===== src/rtl/branch_target_predictor.sv =====
// rtl/branch_target_predictor.sv - direct-mapped BTB with per-entry saturating counters and stats
module branch_target_predictor #(
    parameter int ADDR_W   = 32,
    parameter int IDX_BITS = 5,
    parameter int TAG_BITS = 8,
    parameter int CNT_BITS = 2,
    parameter int STAT_W   = 32
) (
    input  logic              clk,
    input  logic              reset,
    input  logic [ADDR_W-1:0] if_pc,
    output logic              pred_taken,
    output logic [ADDR_W-1:0] pred_target,
    input  logic              ex_valid,
    input  logic [ADDR_W-1:0] ex_pc,
    input  logic              ex_taken,
    input  logic [ADDR_W-1:0] ex_target,
    input  logic              ex_pred_taken,
    input  logic [ADDR_W-1:0] ex_pred_target,
    output logic              ex_mispredict,
    input  logic              bp_flush,
    input  logic              stat_clear,
    output logic [STAT_W-1:0] stat_branches,
    output logic [STAT_W-1:0] stat_mispred
);

    localparam int ENTRIES = 1 << IDX_BITS;
    localparam logic [CNT_BITS-1:0] CNT_WEAK_T  = CNT_BITS'(1 << (CNT_BITS - 1));
    localparam logic [CNT_BITS-1:0] CNT_WEAK_NT = CNT_WEAK_T - CNT_BITS'(1);
    localparam logic [CNT_BITS-1:0] CNT_MAX     = '1;
    localparam logic [STAT_W-1:0]   STAT_MAX    = '1;

    logic                entry_valid  [ENTRIES];
    logic [TAG_BITS-1:0] entry_tag    [ENTRIES];
    logic [ADDR_W-1:0]   entry_target [ENTRIES];
    logic [CNT_BITS-1:0] entry_cnt    [ENTRIES];

    logic [IDX_BITS-1:0] if_idx;
    logic [TAG_BITS-1:0] if_tag;
    logic [IDX_BITS-1:0] ex_idx;
    logic [TAG_BITS-1:0] ex_tag;
    logic                if_hit;
    logic                ex_hit;
    logic                unused_ex_pc;

    assign if_idx = if_pc[IDX_BITS+1:2];
    assign if_tag = if_pc[IDX_BITS+TAG_BITS+1:IDX_BITS+2];
    assign ex_idx = ex_pc[IDX_BITS+1:2];
    assign ex_tag = ex_pc[IDX_BITS+TAG_BITS+1:IDX_BITS+2];

    // ex_pc only contributes its index and tag bits
    assign unused_ex_pc = ^{ex_pc[1:0], ex_pc[ADDR_W-1:IDX_BITS+TAG_BITS+2]};

    // Lookup reads the registered table, so a same-cycle update is not visible yet
    assign if_hit      = entry_valid[if_idx] && (entry_tag[if_idx] == if_tag);
    assign ex_hit      = entry_valid[ex_idx] && (entry_tag[ex_idx] == ex_tag);
    assign pred_taken  = if_hit && entry_cnt[if_idx][CNT_BITS-1];
    assign pred_target = pred_taken ? entry_target[if_idx] : if_pc + ADDR_W'(4);

    assign ex_mispredict = ex_valid &&
                           ((ex_taken != ex_pred_taken) ||
                            (ex_taken && (ex_target != ex_pred_target)));

    // Table update from the resolving branch; flush wins and blocks allocation
    always_ff @(posedge clk or negedge reset) begin
        if (!reset) begin
            for (int i = 0; i < ENTRIES; i++) begin
                entry_valid[i]  <= 1'b0;
                entry_tag[i]    <= '0;
                entry_target[i] <= '0;
                entry_cnt[i]    <= CNT_WEAK_NT;
            end
        end else if (bp_flush) begin
            for (int i = 0; i < ENTRIES; i++) begin
                entry_valid[i] <= 1'b0;
            end
        end else if (ex_valid) begin
            if (ex_hit) begin
                if (ex_taken) begin
                    entry_target[ex_idx] <= ex_target;
                    if (entry_cnt[ex_idx] != CNT_MAX) begin
                        entry_cnt[ex_idx] <= entry_cnt[ex_idx] + CNT_BITS'(1);
                    end
                end else if (entry_cnt[ex_idx] != '0) begin
                    entry_cnt[ex_idx] <= entry_cnt[ex_idx] - CNT_BITS'(1);
                end
            end else if (ex_taken) begin
                entry_valid[ex_idx]  <= 1'b1;
                entry_tag[ex_idx]    <= ex_tag;
                entry_target[ex_idx] <= ex_target;
                entry_cnt[ex_idx]    <= CNT_WEAK_T;
            end
        end
    end

    // Saturating statistics; clear beats a same-cycle increment
    always_ff @(posedge clk or negedge reset) begin
        if (!reset) begin
            stat_branches <= '0;
            stat_mispred  <= '0;
        end else if (stat_clear) begin
            stat_branches <= '0;
            stat_mispred  <= '0;
        end else begin
            if (ex_valid && (stat_branches != STAT_MAX)) begin
                stat_branches <= stat_branches + STAT_W'(1);
            end
            if (ex_mispredict && (stat_mispred != STAT_MAX)) begin
                stat_mispred <= stat_mispred + STAT_W'(1);
            end
        end
    end

endmodule


===== config.mk =====
export PLATFORM = ihp-sg13g2
export DESIGN_NAME = branch_target_predictor
export DESIGN_NICKNAME = d
export VERILOG_FILES = /design/src/rtl/branch_target_predictor.sv
export SDC_FILE = /design/constraint.sdc
export NUM_CORES = 2
export LEC_CHECK = 0
export BUFFER_PORTS_ARGS = -buffer_cell sg13g2_buf_4
export CORE_MARGIN = 22
export CORE_UTILIZATION = 61
export DETAILED_ROUTE_END_ITERATION = 10
export PLACE_DENSITY = 0.93
export SETUP_SLACK_MARGIN = 0.1
export SYNTH_ARGS = -nofsm -noshare
export SYNTH_HDL_FRONTEND = slang
export SYNTH_SLANG_ARGS = --single-unit

===== constraint.sdc =====
create_clock -name clk -period 4.8 [get_ports clk]
set_input_delay 1.44 -clock clk [delete_from_list [all_inputs] [get_ports clk]]
set_output_delay 1.44 -clock clk [all_outputs]
set_load 0.02 [all_outputs]

===== ihp-sg13g2_excerpts/config.mk =====
# Some lines of ihp-sg13g2/config.mk
# The design's config.mk overrides what is set with ?=.
export DONT_USE_CELLS += \
sg13g2_lgcp_1 \
sg13g2_sighold \
sg13g2_slgcp_1 \
sg13g2_dfrbp_2
export MIN_ROUTING_LAYER    ?= Metal2
export MAX_ROUTING_LAYER    ?= Metal5

===== ihp-sg13g2_excerpts/tech.lef =====
# Some lines of ihp-sg13g2/lef/sg13g2_tech.lef
LAYER Metal1
  TYPE ROUTING ;
  DIRECTION HORIZONTAL ;
  PITCH 0.42 ;
  WIDTH 0.16 ;
END Metal1
LAYER Metal2
  TYPE ROUTING ;
  DIRECTION VERTICAL ;
  PITCH 0.48 ;
  WIDTH 0.20 ;
END Metal2
LAYER Metal3
  TYPE ROUTING ;
  DIRECTION HORIZONTAL ;
  PITCH 0.42 ;
  WIDTH 0.20 ;
END Metal3
LAYER Metal4
  TYPE ROUTING ;
  DIRECTION VERTICAL ;
  PITCH 0.48 ;
  WIDTH 0.20 ;
END Metal4
LAYER Metal5
  TYPE ROUTING ;
  DIRECTION HORIZONTAL ;
  PITCH 0.42 ;
  WIDTH 0.20 ;
END Metal5
# Some lines of ihp-sg13g2/lef/sg13g2_stdcell.lef
SITE CoreSite
  CLASS CORE ;
  SIZE 0.48 BY 3.78 ;
END CoreSite

===== ihp-sg13g2_excerpts/setRC.tcl =====
# Some lines of ihp-sg13g2/setRC.tcl
# Resistance in kohm and capacitance in pF, per um of wire. Final timing uses extracted values instead.
set_layer_rc -layer Metal2 -resistance 2.53519E-03 -capacitance 1.69121E-04
set_layer_rc -layer Metal3 -resistance 1.54329E-03 -capacitance 1.82832E-04
set_layer_rc -layer Metal4 -resistance 6.31424E-04 -capacitance 1.66454E-04
set_layer_rc -layer Metal5 -resistance 6.84051E-04 -capacitance 8.57431E-05
set_wire_rc -signal -resistance 2.07259E-03 -capacitance 1.73072E-04
set_wire_rc -clock -resistance 2.48603E-03 -capacitance 1.44812E-04

===== ihp-sg13g2_excerpts/cells.lib =====
/* An excerpt, not the whole library; the values are those that the flow read. Cells: for some kinds
   of gate, the type with the most instances after synthesis. It also covers part of the worst setup
   path after synthesis. Delay tables are given for some arcs of that path, cut to the rows and
   columns near its slews and loads. Where several tables fit an arc's edges, the slowest sets its
   delay; tables that set no delay on this path are left out. Everything else is left out. */
/* ihp-sg13g2/lib/sg13g2_stdcell_typ_1p20V_25C.lib */
library (sg13g2_stdcell_typ_1p20V_25C) {
  delay_model : table_lookup;
  capacitive_load_unit (1,pf);
  leakage_power_unit : "1pW";
  time_unit : "1ns";
  voltage_unit : "1V";
  nom_temperature : 25;
  nom_voltage : 1.2;
  operating_conditions (sg13g2_stdcell_typ_1p20V_25C) {
    process : 1;
    temperature : 25;
    voltage : 1.2;
  }
  lu_table_template (TIMING_DELAY_7x7ds1) {
    variable_1 : input_net_transition;
    variable_2 : total_output_net_capacitance;
  }
  cell (sg13g2_a21oi_1) {
    area : 9.072;
    pin (Y) {
      direction : "output";
      function : "!((A1*A2)+B1)";
      max_capacitance : 0.3;
      timing () {
        related_pin : "A2";
        timing_sense : negative_unate;
        timing_type : combinational;
        cell_rise (TIMING_DELAY_7x7ds1) {
          index_1 ("0.0186, 0.0966");
          index_2 ("0.001, 0.0234");
          values ( \
            "0.0549455, 0.186451", \
            "0.0831245, 0.219637" \
          );
        }
      }
    }
    pin (A1) {
      direction : "input";
      capacitance : 0.00301392;
      rise_capacitance : 0.00298592;
      fall_capacitance : 0.00304192;
    }
    pin (A2) {
      direction : "input";
      capacitance : 0.00304949;
      rise_capacitance : 0.00309582;
      fall_capacitance : 0.00300316;
    }
    pin (B1) {
      direction : "input";
      capacitance : 0.00287829;
      rise_capacitance : 0.0029488;
      fall_capacitance : 0.00280779;
    }
  }
  cell (sg13g2_buf_1) {
    area : 7.2576;
    cell_leakage_power : 110.317;
    pin (X) {
      direction : "output";
      function : "A";
      max_capacitance : 0.3;
    }
    pin (A) {
      direction : "input";
      capacitance : 0.00226339;
      rise_capacitance : 0.00229273;
      fall_capacitance : 0.00223405;
    }
  }
  cell (sg13g2_buf_2) {
    area : 9.072;
    pin (X) {
      direction : "output";
      function : "A";
      max_capacitance : 0.6;
      timing () {
        related_pin : "A";
        timing_sense : positive_unate;
        timing_type : combinational;
        cell_rise (TIMING_DELAY_7x7ds1) {
          index_1 ("0.0966, 0.174, 0.3294");
          index_2 ("0.001, 0.0468, 0.078, 0.1296");
          values ( \
            "0.0935084, 0.164723, 0.20844, 0.280341", \
            "0.117733, 0.190429, 0.234213, 0.306203", \
            "0.152792, 0.229717, 0.272788, 0.344359" \
          );
        }
      }
    }
    pin (A) {
      direction : "input";
      capacitance : 0.00261926;
      rise_capacitance : 0.002663;
      fall_capacitance : 0.00257552;
    }
  }
  cell (sg13g2_dfrbpq_1) {
    area : 48.9888;
    cell_leakage_power : 510.516;
    pin (Q) {
      direction : "output";
      function : "IQ";
      max_capacitance : 0.3;
    }
    pin (CLK) {
      direction : "input";
      capacitance : 0.00276968;
      rise_capacitance : 0.00296935;
      fall_capacitance : 0.00253673;
    }
    pin (D) {
      direction : "input";
      capacitance : 0.00141962;
      rise_capacitance : 0.00140953;
      fall_capacitance : 0.00142972;
    }
    pin (RESET_B) {
      direction : "input";
      capacitance : 0.00508666;
      rise_capacitance : 0.00509659;
      fall_capacitance : 0.00507838;
    }
    ff (IQ,IQN) {
      clear : "RESET_B'";
      clocked_on : "CLK";
      next_state : "D";
    }
  }
  cell (sg13g2_mux2_1) {
    area : 18.144;
    cell_leakage_power : 246.339;
    pin (X) {
      direction : "output";
      function : "(!S*A0)+(S*A1)";
      max_capacitance : 0.3;
    }
    pin (A0) {
      direction : "input";
      capacitance : 0.00278055;
      rise_capacitance : 0.00282301;
      fall_capacitance : 0.00273808;
    }
    pin (A1) {
      direction : "input";
      capacitance : 0.00288461;
      rise_capacitance : 0.0029269;
      fall_capacitance : 0.00284232;
    }
    pin (S) {
      direction : "input";
      capacitance : 0.00505031;
      rise_capacitance : 0.00509659;
      fall_capacitance : 0.00500403;
    }
  }
  cell (sg13g2_mux4_1) {
    area : 38.1024;
    pin (X) {
      direction : "output";
      function : "(A0*(!S0*!S1))+(A1*(S0*!S1))+(A2*(!S0*S1))+(A3*(S0*S1))";
      max_capacitance : 0.3;
      timing () {
        related_pin : "S0";
        timing_sense : negative_unate;
        timing_type : combinational;
        when : "(A2 * !A3 * S1)";
        cell_fall (TIMING_DELAY_7x7ds1) {
          index_1 ("0.0186, 0.0966, 0.174");
          index_2 ("0.001, 0.0234");
          values ( \
            "0.194835, 0.275779", \
            "0.234428, 0.315231", \
            "0.259685, 0.3404" \
          );
        }
      }
    }
    pin (A0) {
      direction : "input";
      capacitance : 0.0027824;
      rise_capacitance : 0.00282588;
      fall_capacitance : 0.00273892;
    }
    pin (A1) {
      direction : "input";
      capacitance : 0.00275974;
      rise_capacitance : 0.00280055;
      fall_capacitance : 0.00271894;
    }
    pin (A2) {
      direction : "input";
      capacitance : 0.00278105;
      rise_capacitance : 0.0028228;
      fall_capacitance : 0.0027393;
    }
    pin (A3) {
      direction : "input";
      capacitance : 0.00284281;
      rise_capacitance : 0.00288339;
      fall_capacitance : 0.00280222;
    }
    pin (S0) {
      direction : "input";
      capacitance : 0.00824878;
      rise_capacitance : 0.00983066;
      fall_capacitance : 0.0066669;
    }
    pin (S1) {
      direction : "input";
      capacitance : 0.00501805;
      rise_capacitance : 0.0050733;
      fall_capacitance : 0.0049628;
    }
  }
  cell (sg13g2_nand3_1) {
    area : 9.072;
    pin (Y) {
      direction : "output";
      function : "!(A*B*C)";
      max_capacitance : 0.3;
      timing () {
        related_pin : "C";
        timing_sense : negative_unate;
        timing_type : combinational;
        cell_fall (TIMING_DELAY_7x7ds1) {
          index_1 ("0.0186, 0.0966, 0.174");
          index_2 ("0.001, 0.0234");
          values ( \
            "0.0571511, 0.192513", \
            "0.0828929, 0.223763", \
            "0.099889, 0.250183" \
          );
        }
      }
    }
    pin (A) {
      direction : "input";
      capacitance : 0.00287977;
      rise_capacitance : 0.00291574;
      fall_capacitance : 0.0028438;
    }
    pin (B) {
      direction : "input";
      capacitance : 0.00300949;
      rise_capacitance : 0.00311491;
      fall_capacitance : 0.00290407;
    }
    pin (C) {
      direction : "input";
      capacitance : 0.00297917;
      rise_capacitance : 0.00310025;
      fall_capacitance : 0.00285809;
    }
  }
  cell (sg13g2_nor2_1) {
    area : 7.2576;
    cell_leakage_power : 82.9235;
    pin (Y) {
      direction : "output";
      function : "!(A+B)";
      max_capacitance : 0.3;
    }
    pin (A) {
      direction : "input";
      capacitance : 0.00304068;
      rise_capacitance : 0.00301218;
      fall_capacitance : 0.00306918;
    }
    pin (B) {
      direction : "input";
      capacitance : 0.00291906;
      rise_capacitance : 0.00299277;
      fall_capacitance : 0.00284534;
    }
  }
  cell (sg13g2_nor2b_1) {
    area : 9.072;
    pin (Y) {
      direction : "output";
      function : "!(A+!B_N)";
      max_capacitance : 0.3;
      timing () {
        related_pin : "A";
        timing_sense : negative_unate;
        timing_type : combinational;
        cell_rise (TIMING_DELAY_7x7ds1) {
          index_1 ("0.0186, 0.0966, 0.174");
          index_2 ("0.001, 0.0234");
          values ( \
            "0.035322, 0.168088", \
            "0.0582541, 0.20336", \
            "0.0706163, 0.236802" \
          );
        }
      }
    }
    pin (A) {
      direction : "input";
      capacitance : 0.00292348;
      rise_capacitance : 0.00299738;
      fall_capacitance : 0.00284958;
    }
    pin (B_N) {
      direction : "input";
      capacitance : 0.00226593;
      rise_capacitance : 0.00229613;
      fall_capacitance : 0.00223574;
    }
  }
  cell (sg13g2_xor2_1) {
    area : 14.5152;
    pin (X) {
      direction : "output";
      function : "(A^B)";
      max_capacitance : 0.3;
      timing () {
        related_pin : "B";
        timing_sense : positive_unate;
        timing_type : combinational;
        when : "!A";
        cell_rise (TIMING_DELAY_7x7ds1) {
          index_1 ("0.0966, 0.174");
          index_2 ("0.001, 0.0234, 0.039");
          values ( \
            "0.106176, 0.236836, 0.326459", \
            "0.127468, 0.258204, 0.347816" \
          );
        }
      }
    }
    pin (A) {
      direction : "input";
      capacitance : 0.00574527;
      rise_capacitance : 0.00581365;
      fall_capacitance : 0.00567688;
    }
    pin (B) {
      direction : "input";
      capacitance : 0.00513561;
      rise_capacitance : 0.00521677;
      fall_capacitance : 0.00505445;
    }
  }
}

## Yosys cells after proc, flatten, opt, wreduce, memory -nomap -nowiden

Index checks and enable logic that the tools add are counted.

| word-level totals | value |
|---|---|
| bits in registers | 1440 |

| operators by class | value |
|---|---|
| $lt $le $gt $ge | 3 |
| equal/unequal tests | 9 |
| $add $sub $neg | 5 |
| bitwise gates (word level) | 8 |
| reduce and logical (&&, ||, !) cells | 20 |
| multiplexer cells | 47 |

Operators with widths:

| operator | count |
|---|---|
| $bwmux W1024 | 1 |
| $mux W32 | 12 |
| $mux W64 | 5 |
| $bwmux W256 | 1 |
| $bmux W32 S5 | 1 |
| $demux W32 S5 | 1 |
| $bwmux W64 | 2 |
| $bmux W8 S5 | 2 |
| $add A32 B1 Y32 const B | 2 |
| $ne A32 B32 Y1 const B | 2 |
| $or A32 B32 Y32 | 2 |
| $demux W8 S5 | 1 |
| $mux W8 | 5 |
| $add A32 B3 Y32 const B | 1 |
| $and A32 B32 Y32 | 1 |
| $ne A32 B32 Y1 | 1 |
| $not A32 Y32 | 1 |
| $bmux W2 S5 | 2 |
| $eq A8 B8 Y1 | 2 |
| $reduce_bool A2 Y1 | 7 |
| $ge A6 B6 Y1 const B | 2 |
| $not A5 Y6 | 2 |
| $bmux W1 S5 | 2 |
| $demux W2 S5 | 1 |
| 15 further kinds | 33 |

## Longest topological paths before layout

| logic depth | value |
|---|---|
| word-level depth | 10 |
| mapped depth | 17 |
| depth with buffers taken out | 10 |

## Least setup slack after synthesis

Ideal clock, no wire load.

| timing | value |
|---|---|
| path kind | input to output |
| start | input port if_pc[2] |
| end | output port pred_target[7] |
| slack | 0.174 ns |
| path buffers | 4 |
| arrival | 3.186 ns |
| data required time | 3.360 ns |
| cell stages on the path | 13 |
| cell sequence | buf_8 -> buf_8 -> buf_4 -> mux4_1 -> nor2b_1 -> nor3_1 -> nor4_1 -> xor2_1 -> nand3_1 -> nor4_1 -> buf_2 -> mux2_1 -> a21oi_1 |

| on the way | value |
|---|---|
| word-level cells in the longest chain between the ends | 8 |
| elaborated cells between the ends (all ways) | 18 |

RTL lines:

| what | RTL line | text |
|---|---|---|
| start: declaration | 11 | `input logic [ADDR_W-1:0] if_pc,` |
| $not A5 Y6 (not written as such) * | 55, 57 |  |
| $bmux W8 S5 | 55 | `assign if_hit = entry_valid[if_idx] && (entry_tag[if_idx] == if_tag);` |
| $mux W8 (not written as such) (2 in a row) | 55 |  |
| $eq A8 B8 Y1 | 55 |  |
| $logic_and A1 B1 Y1 | 55 |  |
| $logic_and A1 B1 Y1 * | 57 | `assign pred_taken = if_hit && entry_cnt[if_idx][CNT_BITS-1];` |
| via pred_taken | 12 | `output logic pred_taken,` |
| $mux W32 * | 58 | `assign pred_target = pred_taken ? entry_target[if_idx] : if_pc + ADDR_W'(4);` |
| end: declaration | 13 | `output logic [ADDR_W-1:0] pred_target,` |

Mark *: on every way through the listed nets, which the timed path passes. The rest lies on a longest branch. The select of a mux whose other input is x is not followed.

## Worst setup path in the final report

| timing | value |
|---|---|
| start | input port if_pc[3] |
| end | output port pred_target[6] |

| on the way | value |
|---|---|
| word-level cells in the longest chain between the ends | 8 |
| elaborated cells between the ends (all ways) | 18 |

RTL lines:

| what | RTL line |
|---|---|
| $not A5 Y6 (not written as such) | 55, 57, 58 |
| $bmux W8 S5 | 55 |
| $mux W8 (not written as such) (2 in a row) | 55 |
| $eq A8 B8 Y1 | 55 |
| $logic_and A1 B1 Y1 | 55 |
| $logic_and A1 B1 Y1 | 57 |
| $mux W32 * | 58 |

Mark *: on every way between the ends. The rest lies on a longest branch, timed or not. The select of a mux whose other input is x is not followed.

## Use of the excerpt's cells after synthesis

Instances and area:

| library cell | count | total area (um2) |
|---|---|---|
| mux2_1 | 1465 | 26581.0 |
| dfrbpq_1 | 1440 | 70543.9 |
| mux4_1 | 425 | 16193.5 |
| buf_1 | 317 | 2300.7 |
| buf_2 | 221 | 2004.9 |
| nor2_1 | 150 | 1088.6 |
| nand3_1 | 135 | 1224.7 |
| xor2_1 | 80 | 1161.2 |
| a21oi_1 | 60 | 544.3 |
| nor2b_1 | 54 | 489.9 |
| types not in the excerpt (25) | 599 | 6908.5 |
| total | 4946 | 129041.2 |

## Worst setup path after synthesis, arc by arc

Ideal clock, no wire load.

| launch | value |
|---|---|
| path kind | input to output |
| arrival at the input port | 1.4400 ns |

Arcs:

| library cell | timing arc | edge in and out | slew at the input (ns) | fanout | output load (pF) | arc delay (ns) |
|---|---|---|---|---|---|---|
| buf_8 | A->X | rise->rise | 0.0000 | 7 | 0.0419 | 0.0628 |
| buf_8 | A->X | rise->rise | 0.0334 | 10 | 0.0923 | 0.0989 |
| buf_4 | A->X | rise->rise | 0.0590 | 10 | 0.0847 | 0.1614 |
| mux4_1 | S0->X | rise->fall | 0.0990 | 1 | 0.0028 | 0.2419 |
| nor2b_1 | A->Y | fall->rise | 0.0383 | 1 | 0.0030 | 0.0530 |
| nor3_1 | A->Y | rise->fall | 0.0474 | 1 | 0.0030 | 0.0444 |
| nor4_1 | B->Y | fall->rise | 0.0340 | 1 | 0.0052 | 0.1662 |
| xor2_1 | B->X | rise->rise | 0.1515 | 2 | 0.0060 | 0.1506 |
| nand3_1 | C->Y | rise->fall | 0.0812 | 1 | 0.0030 | 0.0904 |
| nor4_1 | A->Y | fall->rise | 0.0604 | 1 | 0.0027 | 0.1493 |
| buf_2 | A->X | rise->rise | 0.1117 | 9 | 0.0485 | 0.1722 |
| mux2_1 | S->X | rise->fall | 0.1082 | 1 | 0.0030 | 0.1811 |
| a21oi_1 | A2->Y | fall->rise | 0.0354 | 1 | 0.0200 | 0.1735 |

| end of the path | value |
|---|---|
| arrival | 3.1856 ns |
| data required time | 3.3600 ns |
| slack | 0.1744 ns |

==> flow_metrics.tcl <==
set metrics [dict create \
    ir_drop_v 0.00362 \
    gp_congestion 0.494 \
    power_density_nw_per_um2 215 \
    antenna_left 0 \
    track_usage_pct 16.5 \
    coreArea_um2 210000 \
    die_area_um2 254000 \
    setup_ws_ns -0.498 \
    fanout_violations 1 \
    fin_setup_tns_ns -12.62 \
    timing.rr.end "entry_tag[92]" \
    die_height_um 504 \
    first_global_vias 50400 \
    yosysUniqueCellTypes 35 \
    wl_per_cell_um 59.9 \
    htreeDepth 5 \
    wirelength_um 349000 \
    reg2reg_slack_ns 2.03 \
    arrival_ns 3.86 \
    yosys_warnings 1 \
    grt_max_degree 17 \
    worstSetupPathType "in -> out" \
    tritoncts "built" \
    initial_core_util_pct 61.4 \
    drt_first_pass_iters 5 \
    fmax_mhz 189 \
    postSynthRegisterBits 1440 \
    fp.dieW_um 504 \
    worstSetupStartpointType "primary input" \
    dr_wl_metal3_um 135000 \
    clock-sinks 1440 \
    initial_antenna_violation_count 0 \
    global_route.overflow_total 0 \
    drc 0 \
    buffer_type_at_the_clock_tree_root "sg13g2_buf_16" \
    clkSlewWorstSetupHoldPaths_ns 0.02 \
    tightest_slew_ns 0.848 \
    violated_checks "fanout limit, setup timing" \
    worst_hold_path.num_cells 1 \
    synth_fp_nets 5081 \
    syn2layout_area_growth_pct 14.2 \
    mappedNetlistArea_um2 129000 \
    period_needed_ns 5.30 \
    metal4_wirelength_um 44500 \
    post_synth.cell_area_avg_um2 26.1 \
    wirelength_metal2_um 167000 \
    cts_max_path_buffers 4 \
    worstSetupEndpointType "output port" \
    hp-class "reg -> reg" \
    num_antenna_cells 0 \
    run_status "finished with violations" \
    grt_pass1_wl_um 470000 \
    post-dp-hpwl_um 208000 \
    final.setup_skew_ns 0.0165 \
    vias_per_cell 8.99 \
    rsz0062_at_grt "true" \
    insertion_delay_ns 0.43 \
    synth_ff_type "sg13g2_dfrbpq_1" \
    design.final.nets 5948 \
    synthesis.instances 4946 \
    finalSetupViolCount 33 \
    finalHoldWorstSlack_ns 0.315 \
    cts-buffers-inserted 229 \
    rows 121 \
    timing_hold_violations_final 0 \
    placed_area_um2 135000 \
    initialDrtViolationCount 5601 \
    sequential_area_share_after_synthesis_pct 54.7 \
    max_slew_margin_pct 66.2 \
    io-pin-count 233 \
    fin_area_um2 147000 \
    filler_cell_count 7288 \
    reg2reg_from "entry_tag[115]" \
    final_min_period_over_clock_period_pct 110 \
    critical_path.max_fanout 8 \
    maxCapViolCount 0 \
    drive_gt1_share_pct 12.8 \
    fin_max_slew_vios 0 \
    reg2reg_depth 14 \
    vias 52400 \
    nWellTaps 0 \
    worst_hold_path.endpoint "entry_target[233]" \
    cp.required_ns 3.36 \
    port_buffers 213 \
    cellLeakagePower_nw 5380 \
    holdCritStartpoint "entry_target[233]" \
]
==> timing repair <==
action / CTS / global route
setup endpoints to repair: 33 / 33
hold buffers: 0 / 0
setup buffers: 13 / 15
resized for setup: 138 / 69
pin swaps: 21 / 21
==> cell type report <==
class | count | area (um^2) | share of cell area (%)
Clock buffer | 241 | 10900 | 7.42
Inverter | 18 | 99.8 | 0.0677
Multi-Input combinational cell | 2880 | 52900 | 35.9
Sequential cell | 1440 | 70500 | 47.9
Timing Repair Buffer | 1244 | 12800 | 8.69
==> critical path, stage by stage <==
cell and delay (ns):
sg13g2_buf_8 0.07, sg13g2_buf_16 0.09, sg13g2_buf_16 0.08, sg13g2_mux4_1 0.23
sg13g2_a21oi_2 0.08, sg13g2_a22oi_1 0.17, sg13g2_nand3_1 0.29, sg13g2_xor2_1 0.22
sg13g2_nand4_1 0.23, sg13g2_nor4_2 0.23, sg13g2_buf_8 0.14, sg13g2_buf_16 0.09
sg13g2_nand3_1 0.11, sg13g2_nand4_1 0.14, sg13g2_buf_4 0.14, sg13g2_buf_8 0.08
==> sequential cells by signal, indices dropped and copies added, names as in the netlist <==
signal         flops
entry_target    1024
entry_tag        256
entry_cnt         64
entry_valid       32
stat_branches     32
stat_mispred      32
==> through the flow <==
step | total power (W) | utilization, % | setup WS, ns | cells
6_report | 0.0317 | 70.0 | -0.498 | 5823
5_1_grt | 0.0321 | 70.0 | -0.573 | 5823
4_1_cts | 0.0312 | 69.6 | -0.294 | 5808
3_5_place_dp | 0.0202 | 64.0 | -0.476 | 5554
3_3_place_gp | 0.0201 | 64.0 | -0.486 | 5554
2_1_floorplan | 0.0194 | - | 0.174 | 4946
==> metal layers <==
metal / vias to the layer above / track usage, % / part of all wire, %
Metal5: - / 0.280 / 0.43
Metal2: 26600 / 41.0 / 48
Metal4: 115 / 3.46 / 13
Metal3: 4224 / 23.2 / 39
Metal1: 21400 / - / -
==> cell families (layout without fill, tap and decap cells) <==
family	Yosys count	count (layout)	synth area share, %
simple gates	733	733	5.23
flops	1440	1440	54.7
mux	1890	1890	33.1
buf+inv	626	1503	4.56
xor+xnor	132	132	1.48
compound gates	125	125	0.912
==> worst max path at each step <==
stage	start	end	slack [ns]	cells after the start
finish	if_pc[3]	pred_target[6]	-0.50	16
global route	if_pc[3]	pred_target[16]	-0.57	17
CTS	if_pc[2]	pred_target[6]	-0.29	18
detailed placement	if_pc[3]	pred_target[7]	-0.48	16
global placement	if_pc[3]	pred_target[7]	-0.49	16
floorplan	if_pc[2]	pred_target[7]	0.17	13
==> cell usage in the layout (no fill, tap or decap), types with 19 or more instances in the layout <==
cell type        count
sg13g2_a22oi_1      19
sg13g2_buf_16      266
sg13g2_and2_1       43
sg13g2_mux2_1     1461
sg13g2_o21ai_1      44
sg13g2_buf_2       130
sg13g2_nand4_1      50
sg13g2_a21oi_1      32
sg13g2_a21oi_2      29
sg13g2_buf_4       212
sg13g2_mux4_1      425
sg13g2_nor2_1      122
sg13g2_nor2b_1      53
sg13g2_nor2_2       28
sg13g2_or4_1        33
sg13g2_nand2_1      92
sg13g2_xor2_1       80
sg13g2_nand3_1     135
sg13g2_buf_1       813
sg13g2_nand2b_1     88
sg13g2_dfrbpq_1   1440
sg13g2_buf_8        64
sg13g2_xnor2_1      52
==> Yosys cell counts (2+ instances only) <==
master | n | area (um^2)
sg13g2_nand2_1 | 92 | 668
sg13g2_nor3_1 | 17 | 154
sg13g2_or3_1 | 3 | 38.1
sg13g2_buf_4 | 36 | 523
sg13g2_xor2_1 | 80 | 1160
sg13g2_nor2b_1 | 54 | 490
sg13g2_or4_1 | 33 | 479
sg13g2_buf_16 | 7 | 318
sg13g2_and2_1 | 44 | 399
sg13g2_mux2_1 | 1465 | 26600
sg13g2_inv_1 | 17 | 92.5
sg13g2_buf_2 | 221 | 2000
sg13g2_nor3_2 | 2 | 32.7
sg13g2_nand3_1 | 135 | 1220
sg13g2_nand2b_1 | 88 | 798
sg13g2_dfrbpq_1 | 1440 | 70500
sg13g2_o21ai_1 | 44 | 399
sg13g2_xnor2_1 | 52 | 755
sg13g2_nor2_1 | 150 | 1090
sg13g2_a22oi_1 | 19 | 206
sg13g2_nand3b_1 | 4 | 50.8
sg13g2_or2_1 | 2 | 18.1
sg13g2_nand4_1 | 50 | 544
sg13g2_buf_8 | 27 | 637
sg13g2_mux4_1 | 425 | 16200
sg13g2_a21oi_1 | 60 | 544
sg13g2_nor4_1 | 21 | 229
sg13g2_and4_1 | 18 | 261
sg13g2_buf_1 | 317 | 2300
sg13g2_nor4_2 | 2 | 43.5
sg13g2_and3_1 | 17 | 216
==> report_power, final <==
group	switching, W	internal [W]
clock	0.00400	0.00731
sequential	0.000500	0.0175
combinational	0.00112	0.00130
Note: power is estimated with default switching activity, not from simulation.
